**config.mk**
```make
export PLATFORM = ihp-sg13g2
export DESIGN_NAME = axi_cmd_mm2s
export DESIGN_NICKNAME = d
export VERILOG_FILES = /design/src/rtl/axi_cmd_mm2s.sv
export SDC_FILE = /design/constraint.sdc
export NUM_CORES = 1
export LEC_CHECK = 0
export ABC_AREA = 1
export ABC_CLOCK_PERIOD_IN_PS = 6900
export BUFFER_PORTS_ARGS = -buffer_cell sg13g2_buf_1
export CAP_MARGIN = 25
export CORE_ASPECT_RATIO = 0.5
export CORE_MARGIN = 17
export CORE_UTILIZATION = 40
export DETAILED_ROUTE_END_ITERATION = 8
export GPL_ROUTABILITY_DRIVEN = 0
export GPL_TIMING_DRIVEN = 0
export PLACE_DENSITY = 0.66
export SYNTH_ARGS = -nofsm -noshare
export SYNTH_HDL_FRONTEND = slang
export SYNTH_SLANG_ARGS = --single-unit
```
**constraint.sdc**
```tcl
create_clock -name clk -period 6.9 [get_ports clk]
set_input_delay 0.345 -clock clk [delete_from_list [all_inputs] [get_ports clk]]
set_output_delay 0.345 -clock clk [all_outputs]
set_load 0.03 [all_outputs]
```
**src/rtl/axi_cmd_mm2s.sv**
```systemverilog
// -----------------------------------------------------------------------------
// axi_cmd_mm2s
// Command-driven memory-to-stream mover. A command (tag, address, EOF, byte
// count) is accepted on the command stream, turned into one or more AXI4 INCR
// read bursts of 32-bit beats that never cross a 4 KB page, and the returned
// read data is passed straight through to the output stream. When all bytes
// have been moved (or the command was rejected), one status byte is emitted.
//
// Ports
//   clk, rst_n              clock, asynchronous active-low reset
//   S_AXIS_CMD_*            command stream: [67:64] tag, [63:32] address,
//                           [30] EOF, [22:0] bytes to transfer
//   M_AXIS_STS_*            status stream: {OKAY, SLVERR, DECERR, INTERR, tag}
//   M_AXI_AR*               AXI read address channel (one burst at a time)
//   M_AXI_R*                AXI read data channel (RLAST is not used)
//   M_AXIS_*                output data stream, zero-latency pass-through of R
// -----------------------------------------------------------------------------
module axi_cmd_mm2s #(
  parameter int C_M_AXI_ADDR_WIDTH      = 32,
  parameter int C_S_AXIS_CMD_DATA_WIDTH = 73,
  parameter int C_M_AXIS_STS_DATA_WIDTH = 8,
  parameter int C_MAX_BURST_LEN         = 16
) (
  input  logic                               clk,
  input  logic                               rst_n,
  // command stream
  input  logic                               S_AXIS_CMD_TVALID,
  output logic                               S_AXIS_CMD_TREADY,
  input  logic [C_S_AXIS_CMD_DATA_WIDTH-1:0] S_AXIS_CMD_TDATA,
  // status stream
  output logic                               M_AXIS_STS_TVALID,
  input  logic                               M_AXIS_STS_TREADY,
  output logic [C_M_AXIS_STS_DATA_WIDTH-1:0] M_AXIS_STS_TDATA,
  // AXI read address channel
  output logic [C_M_AXI_ADDR_WIDTH-1:0]      M_AXI_ARADDR,
  output logic [7:0]                         M_AXI_ARLEN,
  output logic [2:0]                         M_AXI_ARSIZE,
  output logic [1:0]                         M_AXI_ARBURST,
  output logic                               M_AXI_ARVALID,
  input  logic                               M_AXI_ARREADY,
  // AXI read data channel
  input  logic [31:0]                        M_AXI_RDATA,
  input  logic [1:0]                         M_AXI_RRESP,
  input  logic                               M_AXI_RLAST,
  input  logic                               M_AXI_RVALID,
  output logic                               M_AXI_RREADY,
  // output data stream
  output logic [31:0]                        M_AXIS_TDATA,
  output logic                               M_AXIS_TVALID,
  output logic                               M_AXIS_TLAST,
  input  logic                               M_AXIS_TREADY
);

  typedef enum logic [1:0] {
    S_IDLE,
    S_ADDR,
    S_DATA,
    S_STS
  } state_t;

  state_t                          r_state;
  logic                            r_cmd_ready;
  logic [3:0]                      r_tag;
  logic [C_M_AXI_ADDR_WIDTH-1:0]   r_addr;
  logic                            r_eof;
  logic [22:0]                     r_remaining;
  logic [7:0]                      r_arlen;
  logic                            r_arvalid;
  logic [7:0]                      r_beat_cnt;
  logic                            r_slverr;
  logic                            r_decerr;
  logic                            r_interr;
  logic                            r_sts_valid;

  // Beats in the next burst: limited by the burst cap, by the bytes still to
  // move and by the distance to the end of the current 4 KB page.
  function automatic logic [4:0] f_beats(input logic [11:0] page_off,
                                         input logic [20:0] rem_beats);
    logic [10:0] page_beats;
    logic [4:0]  n;
    page_beats = 11'((13'd4096 - {1'b0, page_off}) >> 2);
    n = 5'(C_MAX_BURST_LEN);
    if (rem_beats < 21'(n))  n = 5'(rem_beats);
    if (page_beats < 11'(n)) n = 5'(page_beats);
    return n;
  endfunction

  // command field extraction
  logic [3:0]                    w_cmd_tag;
  logic [C_M_AXI_ADDR_WIDTH-1:0] w_cmd_addr;
  logic                          w_cmd_eof;
  logic [22:0]                   w_cmd_btt;
  logic                          w_cmd_bad;

  assign w_cmd_tag  = S_AXIS_CMD_TDATA[67:64];
  assign w_cmd_addr = C_M_AXI_ADDR_WIDTH'(S_AXIS_CMD_TDATA[63:32]);
  assign w_cmd_eof  = S_AXIS_CMD_TDATA[30];
  assign w_cmd_btt  = S_AXIS_CMD_TDATA[22:0];
  // Only whole, word-aligned, non-empty transfers are supported.
  assign w_cmd_bad  = (w_cmd_btt == 23'd0) || (w_cmd_btt[1:0] != 2'b00) ||
                      (w_cmd_addr[1:0] != 2'b00);

  logic w_unused_bits;
  assign w_unused_bits = ^{S_AXIS_CMD_TDATA[C_S_AXIS_CMD_DATA_WIDTH-1:68],
                           S_AXIS_CMD_TDATA[31], S_AXIS_CMD_TDATA[29:23],
                           M_AXI_RLAST};

  // current burst bookkeeping
  logic                          w_in_data;
  logic                          w_beat;
  logic [4:0]                    w_beats;
  logic [22:0]                   w_burst_bytes;
  logic                          w_last_beat;
  logic                          w_final_burst;
  logic [C_M_AXI_ADDR_WIDTH-1:0] w_next_addr;
  logic [22:0]                   w_next_rem;

  assign w_in_data     = (r_state == S_DATA);
  assign w_beat        = w_in_data && M_AXI_RVALID && M_AXIS_TREADY;
  assign w_beats       = r_arlen[4:0] + 5'd1;
  assign w_burst_bytes = 23'({w_beats, 2'b00});
  // The beat count comes from our own counter; RLAST is not trusted.
  assign w_last_beat   = (r_beat_cnt == r_arlen);
  assign w_final_burst = (r_remaining == w_burst_bytes);
  assign w_next_addr   = r_addr + C_M_AXI_ADDR_WIDTH'(w_burst_bytes);
  assign w_next_rem    = r_remaining - w_burst_bytes;

  // NOTE: the R -> M_AXIS path is purely combinational but gated by the
  // registered state, so every stream output is 0 outside DATA and in reset.
  assign M_AXIS_TDATA  = w_in_data ? M_AXI_RDATA : 32'd0;
  assign M_AXIS_TVALID = w_in_data && M_AXI_RVALID;
  assign M_AXI_RREADY  = w_in_data && M_AXIS_TREADY;
  assign M_AXIS_TLAST  = w_in_data && r_eof && w_last_beat && w_final_burst;

  assign S_AXIS_CMD_TREADY = r_cmd_ready;
  assign M_AXI_ARADDR      = r_addr;
  assign M_AXI_ARLEN       = r_arlen;
  assign M_AXI_ARSIZE      = 3'b010;
  assign M_AXI_ARBURST     = 2'b01;
  assign M_AXI_ARVALID     = r_arvalid;
  assign M_AXIS_STS_TVALID = r_sts_valid;

  logic [7:0] w_sts;
  assign w_sts = r_sts_valid
               ? {!(r_slverr || r_decerr || r_interr), r_slverr, r_decerr,
                  r_interr, r_tag}
               : 8'd0;
  assign M_AXIS_STS_TDATA = C_M_AXIS_STS_DATA_WIDTH'(w_sts);

  // NOTE: all state is updated with non-blocking assignments so every
  // register sees the pre-edge values of the others, regardless of order.
  always_ff @(posedge clk or negedge rst_n) begin
    if (!rst_n) begin
      r_state     <= S_IDLE;
      r_cmd_ready <= 1'b0;
      r_tag       <= '0;
      r_addr      <= '0;
      r_eof       <= 1'b0;
      r_remaining <= '0;
      r_arlen     <= '0;
      r_arvalid   <= 1'b0;
      r_beat_cnt  <= '0;
      r_slverr    <= 1'b0;
      r_decerr    <= 1'b0;
      r_interr    <= 1'b0;
      r_sts_valid <= 1'b0;
    end else begin
      case (r_state)
        S_IDLE: begin
          // Ready comes up one edge after reset release and stays up in IDLE.
          r_cmd_ready <= 1'b1;
          if (r_cmd_ready && S_AXIS_CMD_TVALID) begin
            r_cmd_ready <= 1'b0;
            r_tag       <= w_cmd_tag;
            r_addr      <= w_cmd_addr;
            r_eof       <= w_cmd_eof;
            r_remaining <= w_cmd_btt;
            r_beat_cnt  <= '0;
            if (w_cmd_bad) begin
              r_interr    <= 1'b1;
              r_sts_valid <= 1'b1;
              r_state     <= S_STS;
            end else begin
              r_arlen   <= 8'(f_beats(w_cmd_addr[11:0], w_cmd_btt[22:2]) - 5'd1);
              r_arvalid <= 1'b1;
              r_state   <= S_ADDR;
            end
          end
        end

        S_ADDR: begin
          if (M_AXI_ARREADY) begin
            r_arvalid  <= 1'b0;
            r_beat_cnt <= '0;
            r_state    <= S_DATA;
          end
        end

        S_DATA: begin
          if (w_beat) begin
            if (M_AXI_RRESP == 2'b10) r_slverr <= 1'b1;
            if (M_AXI_RRESP == 2'b11) r_decerr <= 1'b1;
            if (w_last_beat) begin
              r_addr      <= w_next_addr;
              r_remaining <= w_next_rem;
              r_beat_cnt  <= '0;
              if (w_final_burst) begin
                r_sts_valid <= 1'b1;
                r_state     <= S_STS;
              end else begin
                r_arlen   <= 8'(f_beats(w_next_addr[11:0], w_next_rem[22:2]) - 5'd1);
                r_arvalid <= 1'b1;
                r_state   <= S_ADDR;
              end
            end else begin
              r_beat_cnt <= r_beat_cnt + 8'd1;
            end
          end
        end

        S_STS: begin
          if (M_AXIS_STS_TREADY) begin
            r_sts_valid <= 1'b0;
            r_slverr    <= 1'b0;
            r_decerr    <= 1'b0;
            r_interr    <= 1'b0;
            r_cmd_ready <= 1'b1;
            r_state     <= S_IDLE;
          end
        end

        default: r_state <= S_IDLE;
      endcase
    end
  end

endmodule

```
==> results of run 1 <==
[where the power goes]
part	total [mW]	switching, mW	internal [mW]
Clock	0.526	0.172	0.354
Sequential	1.05	0.106	0.946
Combinational	1.75	1.19	0.558
[synthesized netlist by cell type (all sizes together)]
master and count:
nor2b 46, tielo 1, nand3 44, nand3b 7, inv 132, nand4 16, nor4 6, mux2 6
dfrbpq 81, nor2 78, tiehi 1, o21ai 105, a21oi 52, nor3 30, a221oi 3, or4 1
xnor2 36, and4 1, xor2 7, a22oi 11, a21o 28, nand2b 21, and2 3, nand2 119
buf 43, or2 1
[routing by layer]
| layer | up-vias | part of all wire (%) | GRT usage [%] |
|---|---|---|---|
| Metal4 | 4 | 4.9 | 0.314 |
| Metal2 | 3079 | 54 | 27.2 |
| Metal1 | 3425 | - | - |
| Metal5 | - | 0.17 | 0.0252 |
| Metal3 | 232 | 41 | 15.3 |
[critical path: stages, from the launching register on]
cell	delay [ns]
dfrbpq_1	0.22
buf_16	0.10
buf_1	0.21
nand4_1	0.32
xnor2_1	0.34
nor2_1	0.11
inv_1	0.07
nand2_1	0.10
nor3_1	0.33
nand3_1	0.21
xnor2_1	0.25
nand3_1	0.15
nor3_1	0.13
nand3_1	0.13
buf_1	0.14
nor3_1	0.10
nand2_1	0.06
nand2_1	0.05
nand2_1	0.06
nand2_2	0.06
nand3_1	0.08
nand3_1	0.06
nand2_1	0.11
nor2_1	0.18
nand3_1	0.14
nand2_1	0.08
nor2b_1	0.05
nor2b_1	0.05
[final cells by class]
| class | count | area (um^2) |
|---|---|---|
| Inverter | 132 | 720 |
| Fill cell | 1605 | 13000 |
| Timing Repair Buffer | 230 | 1670 |
| Multi-Input combinational cell | 621 | 5900 |
| Clock inverter | 15 | 81.6 |
| Sequential cell | 81 | 3970 |
| Clock buffer | 17 | 749 |
| Buffer | 43 | 376 |
| Tie cell | 5 | 36.3 |
[registers in the layout, indices dropped and copies added, names as in the netlist]
register           flops
r_tag                  4
S_AXIS_CMD_TREADY      1
r_beat_cnt             8
r_decerr               1
r_eof                  1
M_AXI_ARLEN            5
M_AXIS_STS_TVALID      1
r_remaining           23
r_state                2
M_AXI_ARVALID          1
r_slverr               1
M_AXI_ARADDR          32
r_interr               1
[final timing paths]
| check | to | depth (start not counted) | startpoint |
|---|---|---|---|
| setup reg to reg | M_AXI_ARLEN[3] | 27 | M_AXI_ARLEN[0] |
| setup / recovery | M_AXI_ARLEN[3] | 27 | M_AXI_ARLEN[0] |
| hold reg to reg | r_eof | 2 | r_eof |
| min in group asynchronous | M_AXI_ARADDR[19] | 3 | rst_n |
| max in group asynchronous | M_AXI_ARADDR[26] | 5 | rst_n |
| hold / removal | r_eof | 3 | S_AXIS_CMD_TDATA[30] |
[metrics by stage]
stage,hold slack (ns),setup slack (ns),instance area [um^2]
6_report,0.219,2.91,13500
5_1_grt,0.191,2.54,13500
4_1_cts,0.190,3.00,13500
3_5_place_dp,0.288,3.05,12700
3_3_place_gp,0.282,3.44,12400
2_1_floorplan,0.268,4.01,11000
[cells by family (layout without fill, tap and decap cells)]
family | Yosys count | after routing
AO/OA/AOI/OAI | 199 | 199
AND/OR/NAND/NOR | 373 | 373
XOR/XNOR | 43 | 43
other | 2 | 5
buffers and inverters | 175 | 437
flip-flops | 81 | 81
multiplexers | 6 | 6
==> out/qor.log, run 1 <==
qor: critical_path.timing.critical_path.to_type register
qor: clocking.cts.root.buffer_cell buf_8
qor: placed_design.dpl.hpwl 26.0 mm
qor: clocking.clock_tree.buffer_depth 2
qor: logic_synthesis.synth.mux.area_fraction 0.991%
qor: routing.metal2_length 17.0 mm
qor: floorplan.initial_core_util 41.4%
qor: logic_synthesis.synth.top_cell.area_share 36.1%
qor: clocking.h-tree-depth 4
qor: logic_synthesis.synth_area 0.0110 mm^2
qor: sta.period_needed 3.99 ns
qor: sta.relSlewSlack 81.4%
qor: finish.final_cell_mix 269 x buf_1, 146 x inv_1, 105 x nand2_1, 105 x o21ai_1, 81 x dfrbpq_1
qor: logic_synthesis.synth_warnings 1
qor: clocking.cts_hold_buf 0
qor: critical_path.critical_path_required 7.08 ns
qor: logic_synthesis.post_syn_instances 879
qor: sta.rsz0062_at_grt no
qor: sta.setup-violations-final 0
qor: floorplan.design.portCount 206
qor: sta.final_hold_viol_count 0
qor: run.max_cap_violations 0
qor: sta.number_of_max_fanout_violations_in_the_final_report 1
qor: sta.report.final.slew_viol_count 0
qor: routing.dr_wl_metal3 12.9 mm
qor: power.p_leak 876 nW
qor: clocking.post_cts.repair.setup_buffers 0
qor: clocking.path_clk_slew 0.03 ns
qor: global_routing.grt_pass1_vias 6935
qor: routing.route.vias.total 6740
qor: global_routing.grt_pass1_wl 47.6 mm
qor: logic_synthesis.largest_family_of_logic_cells_by_synthesized_area simple AND/OR/NAND/NOR gates
qor: logic_synthesis.synth_compound_area_share 17.7%
qor: floorplan.dieArea 0.0406 mm^2
qor: critical_path.timing.critical_path.fanout_max 8
qor: clocking.cts.sink_count 81
qor: global_routing.grt_overflow_total 0
qor: finish.final_cell_count_no_fill 1144
qor: critical_path.critical_path_class reg2reg
qor: finish.most_frequent_standard_cell_in_the_layout_excluding_fill_and_tap_cells buf_1
qor: routing.wl_per_cell 27.5 um
qor: clocking.tritoncts.num_buffers 17
qor: logic_synthesis.largest_cells_by_area_after_synthesis dfrbpq_1 36%, o21ai_1 8.7%, nand2_1 6.9%, inv_1 6.5%, nor2_1 4.9%
qor: hold_path.hold_path.class in2reg
qor: routing.final_antenna_net_count 0
qor: logic_synthesis.synth.yosys.seq_area_share 36.1%
qor: floorplan.die_width 268 um
qor: outcome.outcome finished, violations left
qor: routing.drc 0
qor: power.vdd.ir_drop.worst 2.75 mV
qor: sta.fmax 251 MHz
qor: finish.layout.nets 1246
qor: routing.final_wl 31.5 mm
qor: finish.area_delta_synth_final 23.0%
qor: logic_synthesis.yosysUniqueCellTypes 38
qor: clocking.cts_tree built
qor: floorplan.floorplan.die.height 151 um
qor: finish.finalCoreUtilization 50.9%
qor: placed_design.dp_cells 1112
qor: logic_synthesis.number_of_register_bits_inferred_by_synthesis 81
qor: routing.drt_iter0_markers 380
qor: finish.antennaDiodeCount 0
qor: sta.skew 0.00540 ns
qor: logic_synthesis.yosys.area_share.simple 29.3%
qor: routing.detail_route.first_pass.iterations 4
qor: global_routing.grt_antenna_before_repair 0
qor: power.totalPowerFinal 3.33 mW
qor: critical_path.cp_data_arrival_time 4.17 ns
qor: logic_synthesis.synth_xor_area_share 5.68%
qor: floorplan.core_outline_area 0.0265 mm^2
qor: floorplan.placement_rows 30
qor: critical_path.regToRegSetupSlack 2.91 ns
qor: power.pwr_per_cell_area 247 mW/mm^2
qor: logic_synthesis.synth_area_per_cell 12.5 um^2
qor: sta.setup_total_negative_slack 0 ns
qor: global_routing.grt_start_max_net_pins 17
qor: placed_design.numPortBuffers 186
qor: clocking.cts_repair_resize_count 0
qor: finish.final_layout_size_suffix_gt1_share 4.28%
qor: routing.viasPerCell 5.89
qor: routing.wl_metal4 1.54 mm
qor: global_routing.grt_use_total 10.3%
qor: sta.max_slew.worst_pin.slew 0.467 ns
qor: logic_synthesis.yosysTopAreaCell dfrbpq_1
qor: sta.final_min_period_over_clock_period 57.8%
qor: critical_path.worstSetupStartpointType register
qor: clocking.worstSkewPairLatency 0.30 ns
qor: floorplan.nWellTaps 0
qor: outcome.violations max-fanout violations
Note: power is estimated with default switching activity, not from simulation.
==> run 2, diff against run 1 <==
--- a/config.mk
+++ b/config.mk
@@ -6,7 +6,7 @@
 export NUM_CORES = 1
 export LEC_CHECK = 0
 export ABC_AREA = 1
-export ABC_CLOCK_PERIOD_IN_PS = 6900
+export ABC_CLOCK_PERIOD_IN_PS = 3600
 export BUFFER_PORTS_ARGS = -buffer_cell sg13g2_buf_1
 export CAP_MARGIN = 25
 export CORE_ASPECT_RATIO = 0.5
@@ -15,7 +15,7 @@
 export DETAILED_ROUTE_END_ITERATION = 8
 export GPL_ROUTABILITY_DRIVEN = 0
 export GPL_TIMING_DRIVEN = 0
-export PLACE_DENSITY = 0.66
+export PLACE_DENSITY = 0.68
 export SYNTH_ARGS = -nofsm -noshare
 export SYNTH_HDL_FRONTEND = slang
 export SYNTH_SLANG_ARGS = --single-unit
==> constraint.sdc (replaced) <==
create_clock -name clk -period 3.6 [get_ports clk]
set_input_delay 0.18 -clock clk [delete_from_list [all_inputs] [get_ports clk]]
set_output_delay 0.18 -clock clk [all_outputs]
set_load 0.03 [all_outputs]
==> run 2 against run 1 <==
The run still ends with max-fanout violations unresolved. Hold slack got worse by 0.16 ns. Core utilization increased by 0.74 points. Clock-buffer cell count is the same. Via count grew 1.8%. Routed wire length shrank 1.4%. Cell count rose by 1.7%. Total power grew 94%. Register-to-register slack got worse by 2.6 ns. Non-clock buffer count increased by 20. Largest cell class unchanged. Largest power group unchanged. Highest routed layer unchanged.
==> out/qor.log, run 2 (synthesized netlist as in run 1, its figures left out) <==
qor: outcome.outcome finished, violations left
qor: outcome.violations max-fanout violations
qor: critical_path.crit_path_top_delay_cell nor4_2
qor: floorplan.design.portCount 206
qor: floorplan.placement_rows 30
qor: routing.drt_iter0_markers 535
qor: floorplan.nWellTaps 0
qor: floorplan.core_outline_area 0.0265 mm^2
qor: finish.final_layout_size_suffix_gt1_share 5.24%
qor: finish.layout.nets 1266
qor: critical_path.cp_slowest_stage_delay 0.30 ns
qor: routing.final_wl 31.0 mm
qor: floorplan.dieArea 0.0406 mm^2
qor: clocking.cts.root.buffer_cell buf_8
qor: global_routing.grt_pass1_vias 6743
qor: sta.report.final.slew_viol_count 0
qor: floorplan.die_width 268 um
qor: critical_path.critical_path_required 3.77 ns
qor: hold_path.min-delay-start S_AXIS_CMD_TDATA[30]
qor: critical_path.critical_path.top_delay_family simple AND/OR/NAND/NOR gates
qor: clocking.tritoncts.num_buffers 17
qor: sta.rsz0062_at_grt yes
qor: sta.number_of_max_fanout_violations_in_the_final_report 1
qor: finish.antennaDiodeCount 0
qor: finish.most_frequent_standard_cell_in_the_layout_excluding_fill_and_tap_cells buf_1
qor: placed_design.numPortBuffers 186
qor: critical_path.critical_path_class reg2reg
qor: placed_design.dpl.hpwl 25.5 mm
qor: finish.largest_register_ff_count 32
qor: sta.relSlewSlack 78.6%
qor: global_routing.grt_use_total 10.1%
qor: hold_path.hold_path_end r_eof
qor: global_routing.grt_antenna_before_repair 0
qor: finish.final_cell_mix 285 x buf_1, 146 x inv_1, 105 x nand2_1, 105 x o21ai_1, 81 x dfrbpq_1
qor: power.totalPowerFinal 6.45 mW
qor: routing.detail_route.first_pass.iterations 5
qor: global_routing.grt_overflow_total 0
qor: critical_path.critical_path.most_common_cell nand2_1
qor: critical_path.regToRegEndpoint M_AXI_ARLEN[2]
qor: critical_path.cp.buffers_inverters 5
qor: clocking.cts_tree built
qor: finish.finalCoreUtilization 51.7%
qor: global_routing.grt_start_max_net_pins 17
qor: clocking.cts.sink_count 81
qor: hold_path.worstHoldPathCells 3
qor: critical_path.cp_data_arrival_time 3.48 ns
qor: power.pwr_per_cell_area 471 mW/mm^2
qor: sta.period_needed 3.31 ns
qor: routing.final_antenna_net_count 0
qor: power.vdd.ir_drop.worst 12.8 mV
qor: run.max_cap_violations 0
qor: sta.skew 0.00913 ns
qor: sta.final_min_period_over_clock_period 91.9%
qor: sta.max_slew.worst_pin.slew 0.537 ns
qor: clocking.worstSkewPairLatency 0.30 ns
qor: routing.viasPerCell 5.89
qor: critical_path.crit_chain buf_16, buf_2, nand4_1, xnor2_1, nor2_1, inv_1, nand2_1, nor3_2, nand3_1, xnor2_1, buf_1, nand4_1, nor4_2, a21oi_2, nand2_2, nand2_1, nand3_1, nand2_1, nor2_2, buf_1, xor2_1, a21oi_1
qor: finish.area_delta_synth_final 24.8%
qor: clocking.h-tree-depth 4
qor: sta.setup-violations-final 0
qor: critical_path.timing.critical_path.fanout_max 8
qor: global_routing.grt_pass1_wl 46.9 mm
qor: floorplan.initial_core_util 41.4%
qor: routing.wl_per_cell 26.7 um
qor: routing.drc 0
qor: routing.route.vias.total 6859
qor: critical_path.worstSetupStartpointType register
qor: critical_path.regToRegSetupSlack 0.29 ns
qor: clocking.path_clk_slew 0.03 ns
qor: floorplan.floorplan.die.height 151 um
qor: sta.final_hold_viol_count 0
qor: finish.final_cell_count_no_fill 1164
qor: hold_path.hold_path.class in2reg
qor: critical_path.worst_r2r_path_depth 22
qor: clocking.clock_tree.buffer_depth 2
qor: critical_path.timing.critical_path.to_type register
qor: power.p_leak 857 nW
qor: critical_path.worstReg2RegStart M_AXI_ARLEN[0]
qor: sta.fmax 302 MHz
qor: placed_design.dp_cells 1113
## run 2: worst max-delay path by stage
stage / cells past startpoint / startpoint / endpoint
final: 22 / M_AXI_ARLEN[0] / M_AXI_ARLEN[2]
after CTS: 27 / M_AXI_ARLEN[0] / M_AXI_ARLEN[3]
after global placement: 25 / M_AXI_ARLEN[0] / M_AXI_ARLEN[4]
after floorplan: 23 / M_AXI_ARLEN[0] / M_AXI_ARADDR[30]
after detailed placement: 28 / M_AXI_ARLEN[0] / M_AXI_ARLEN[3]
after global routing: 26 / M_AXI_ARLEN[0] / M_AXI_ARLEN[2]
## run 2: repair_timing
item / 4_1_cts / 5_1_grt
endpoints found under the setup margin: 5 / 10
hold buffers: 0 / 0
gates resized for setup: 0 / 10
pin swaps: 1 / 13
setup buffers: 1 / 18
## run 2: layer usage
metal	vias up	wire length (um)	GRT usage (%)	part of all wire, %
Metal5	-	53	0	0.17
Metal4	12	1700	0.202	5.5
Metal3	283	12500	14.6	40
Metal2	3092	16800	27.2	54
Metal1	3472	-	-	-
## run 2: area by class of cell
class	count	area, um^2
Timing Repair Buffer	250	1830
Tie cell	5	36.3
Sequential cell	81	3970
Clock inverter	15	81.6
Inverter	132	720
Buffer	43	377
Clock buffer	17	749
Multi-Input combinational cell	621	5940
Fill cell	1632	12800
## run 2: worst min-delay path: stages
cell	delay, ns
buf_1	0.05
nor2_1	0.04
a21oi_1	0.04
## run 2: per-stage QoR
stage	setup TNS [ns]	hold WS (ns)	cell area (um^2)	worst slack (ns)
global placement	0	0.282	12400	0.155
detailed placement	-0.268	0.287	12700	-0.0985
CTS	0	0.0326	13500	0.0399
floorplan	0	0.268	11000	0.714
finish	0	0.0623	13700	0.292
global route	-0.0353	0.0423	13700	-0.0188
## run 2: power by group
group,switching (mW),total [mW],internal (mW)
clock,0.324,1.00,0.678
sequential,0.203,2.02,1.81
combinational,2.30,3.43,1.12
total,2.83,6.45,3.62
==> run 3, diff against run 2 <==
--- a/config.mk
+++ b/config.mk
@@ -5,7 +5,6 @@
 export SDC_FILE = /design/constraint.sdc
 export NUM_CORES = 1
 export LEC_CHECK = 0
-export ABC_AREA = 1
 export ABC_CLOCK_PERIOD_IN_PS = 3600
 export BUFFER_PORTS_ARGS = -buffer_cell sg13g2_buf_1
 export CAP_MARGIN = 25
@@ -15,7 +14,7 @@
 export DETAILED_ROUTE_END_ITERATION = 8
 export GPL_ROUTABILITY_DRIVEN = 0
 export GPL_TIMING_DRIVEN = 0
-export PLACE_DENSITY = 0.68
+export PLACE_DENSITY = 0.67
 export SYNTH_ARGS = -nofsm -noshare
 export SYNTH_HDL_FRONTEND = slang
 export SYNTH_SLANG_ARGS = --single-unit
==> run 3 against run 2 <==
Clock-buffer cell count did not move. Combinational power decreased by 1%. Clock skew is 0.0028 ns higher. Die area is 8.9% higher. Clock power barely moved. The flow still finishes with violations (max-fanout violations). Synthesized cell count rose by 3.5%. Critical path depth shrank 4. Flip-flop and latch count stayed put. Core utilization is 2.2 points lower. Register-to-register slack improved by 0.04 ns. Synthesized area grew 11%. Cell count grew 1.5%.
==> out/qor.log, run 3 <==
qor: critical_path.timing.critical_path.fanout_max 8
qor: critical_path.cp.buffers_inverters 11
qor: global_routing.grt_use_total 9.96%
qor: sta.setup-violations-final 0
qor: power.pwr_per_cell_area 427 mW/mm^2
qor: clocking.post_cts.repair.setup_buffers 0
qor: sta.period_needed 3.26 ns
qor: finish.finalCoreUtilization 49.5%
qor: critical_path.cp_data_arrival_time 3.44 ns
qor: critical_path.worstSetupStartpointType register
qor: power.vdd.ir_drop.worst 7.91 mV
qor: finish.layout.nets 1284
qor: finish.final_layout_size_suffix_gt1_share 4.74%
qor: outcome.violations max-fanout violations
qor: logic_synthesis.synth_warnings 1
qor: floorplan.die_width 281 um
qor: floorplan.initial_core_util 40.9%
qor: clocking.cts.sink_count 81
qor: global_routing.grt_pass1_vias 7215
qor: clocking.cts_hold_buf 0
qor: placed_design.dpl.hpwl 27.9 mm
qor: floorplan.nWellTaps 0
qor: finish.seq_area 0.00397 mm^2
qor: critical_path.crit_path_top_delay_cell dfrbpq_1
qor: floorplan.design.portCount 206
qor: routing.final_antenna_net_count 0
qor: sta.setup_total_negative_slack 0 ns
qor: clocking.cts_repair_resize_count 0
qor: critical_path.critical_path_class reg2reg
qor: finish.largest_register_ff_count 32
qor: logic_synthesis.yosysUniqueCellTypes 37
qor: placed_design.numPortBuffers 180
qor: run.max_cap_violations 0
qor: finish.most_frequent_standard_cell_in_the_layout_excluding_fill_and_tap_cells buf_1
qor: logic_synthesis.synth.top_cell.area_share 32.6%
qor: logic_synthesis.largest_cells_by_area_after_synthesis dfrbpq_1 33%, o21ai_1 7.0%, a21oi_1 6.2%, and2_1 4.3%, buf_1 4.2%
qor: sta.final_min_period_over_clock_period 90.7%
qor: critical_path.critical_path_required 3.78 ns
qor: logic_synthesis.number_of_register_bits_inferred_by_synthesis 81
qor: global_routing.grt_overflow_total 0
qor: routing.drc 0
qor: logic_synthesis.ys_top_cells_by_count 94 x o21ai_1, 83 x a21oi_1, 81 x dfrbpq_1, 70 x buf_1, 68 x nand2_1
qor: logic_synthesis.yosysTopAreaCell dfrbpq_1
qor: global_routing.grt_antenna_before_repair 0
qor: clocking.h-tree-depth 4
qor: routing.final_wl 34.1 mm
qor: sta.relSlewSlack 73.8%
qor: critical_path.cp_slowest_stage_delay 0.28 ns
qor: global_routing.grt_start_max_net_pins 17
qor: sta.skew 0.0119 ns
qor: logic_synthesis.synth_area_per_cell 13.4 um^2
qor: finish.area_delta_synth_final 21.1%
qor: logic_synthesis.synth.yosys.seq_area_share 32.6%
qor: routing.viasPerCell 6.43
qor: sta.final_hold_viol_count 0
qor: logic_synthesis.yosysMostFrequentCell o21ai_1
qor: critical_path.crit_chain buf_16, buf_1, buf_1, buf_1, xnor2_1, nand4_1, a21oi_1, o21ai_1, buf_1, or2_1, buf_1, buf_1, nor2_1, buf_1, buf_1, buf_1, buf_1, mux2_1
qor: finish.num-fill-cells 1780
qor: clocking.worstSkewPairLatency 0.31 ns
qor: sta.report.final.slew_viol_count 0
qor: routing.detail_route.first_pass.iterations 5
qor: critical_path.timing.critical_path.to_type register
qor: floorplan.floorplan.die.height 157 um
qor: routing.wl_per_cell 28.8 um
qor: critical_path.critical_path.most_common_cell buf_1
qor: routing.drt_iter0_markers 576
qor: finish.antennaDiodeCount 0
qor: sta.fmax 306 MHz
qor: clocking.path_clk_slew 0.03 ns
qor: floorplan.dieArea 0.0442 mm^2
qor: logic_synthesis.post_syn_instances 910
qor: finish.multi_input_comb_area 0.00699 mm^2
qor: logic_synthesis.synth_area 0.0122 mm^2
qor: logic_synthesis.dominantRegCellSynth dfrbpq_1
qor: power.p_leak 1020 nW
qor: clocking.clock_tree.buffer_depth 2
qor: hold_path.hold_path.class in2reg
qor: finish.final_cell_mix 307 x buf_1, 94 x o21ai_1, 83 x a21oi_1
qor: sta.rsz0062_at_grt no
qor: clocking.cts.root.buffer_cell buf_8
qor: sta.max_slew.worst_pin.slew 0.657 ns
qor: sta.number_of_max_fanout_violations_in_the_final_report 1
qor: routing.route.vias.total 7602
qor: clocking.tritoncts.num_buffers 17
qor: clocking.cts_tree built
qor: global_routing.grt_pass1_wl 50.8 mm
qor: floorplan.core_outline_area 0.0298 mm^2
qor: critical_path.critical_path.top_delay_family buffers and inverters
qor: outcome.outcome finished, violations left
qor: floorplan.placement_rows 32
-- run 3: final cells by class --
| cell class | instances | share of cell area, % |
|---|---|---|
| Buffer | 101 | 7.21 |
| Clock buffer | 17 | 5.08 |
| Clock inverter | 15 | 0.554 |
| Inverter | 25 | 0.923 |
| Multi-Input combinational cell | 701 | 47.4 |
| Sequential cell | 81 | 26.9 |
| Tie cell | 5 | 0.246 |
| Timing Repair Buffer | 237 | 11.7 |
-- run 3: power breakdown --
part	switching (mW)	internal, mW
Clock	0.335	0.678
Combinational	2.11	1.27
Sequential	0.163	1.73
-- run 3: worst reg2reg max path, stage delays in order (launching register included) --
cell and delay [ns]:
dfrbpq_1 0.28, buf_16 0.12, buf_1 0.19, buf_1 0.16, buf_1 0.23, xnor2_1 0.14
nand4_1 0.13, a21oi_1 0.17, o21ai_1 0.09, buf_1 0.12, or2_1 0.14, buf_1 0.10
buf_1 0.17, nor2_1 0.11, buf_1 0.15, buf_1 0.21, buf_1 0.19, buf_1 0.24
mux2_1 0.21
-- run 3: worst paths after layout --
kind,cells past startpoint,endpoint,slack (ns),startpoint
worst max-delay path,18,M_AXI_ARADDR[1],0.34,M_AXI_ARLEN[0]
worst min-delay path,3,M_AXI_ARADDR[15],0.07,S_AXIS_CMD_TDATA[47]
worst max register to register,18,M_AXI_ARADDR[1],0.34,M_AXI_ARLEN[0]
worst min register to register,2,M_AXI_ARADDR[11],0.31,M_AXI_ARADDR[11]
max in group asynchronous,5,M_AXI_ARADDR[23],2.67,rst_n
min in group asynchronous,3,r_tag[3],0.43,rst_n
-- run 3: kinds of logic (layout without fill, tap and decap cells) --
family                    count (synthesis)  count (layout)  synth area share [%]
DFF                                      81              81                  32.6
xor gates and xnor gates                 37              37                  4.41
and+or+nand+nor                         399             399                  29.8
muxes                                    23              23                  3.46
buffers and inverters                   126             395                  9.85
other                                     2               5                 0.119
AOI/OAI and AO/OA                       242             242                  19.7
-- run 3: stage by stage --
stage	setup slack, ns	hold WS (ns)	std cells	area (um^2)	total power [mW]
after CTS	0.290	0.0421	1182	14700	6.27
after global placement	0.926	0.285	1093	13500	5.05
final	0.336	0.0663	1182	14700	6.30
after detailed placement	0.308	0.291	1150	13900	5.24
after global routing	0.0761	0.0460	1182	14700	6.70
after floorplan	1.22	0.271	913	12200	4.25
-- run 3: routing by layer --
layer	GRT usage, %	routed length (um)	vias to the layer above
Metal1	-	-	3769
Metal2	25.3	17200	3501
Metal3	15.5	14900	319
Metal4	0.0704	1820	13
Metal5	0.134	176	-
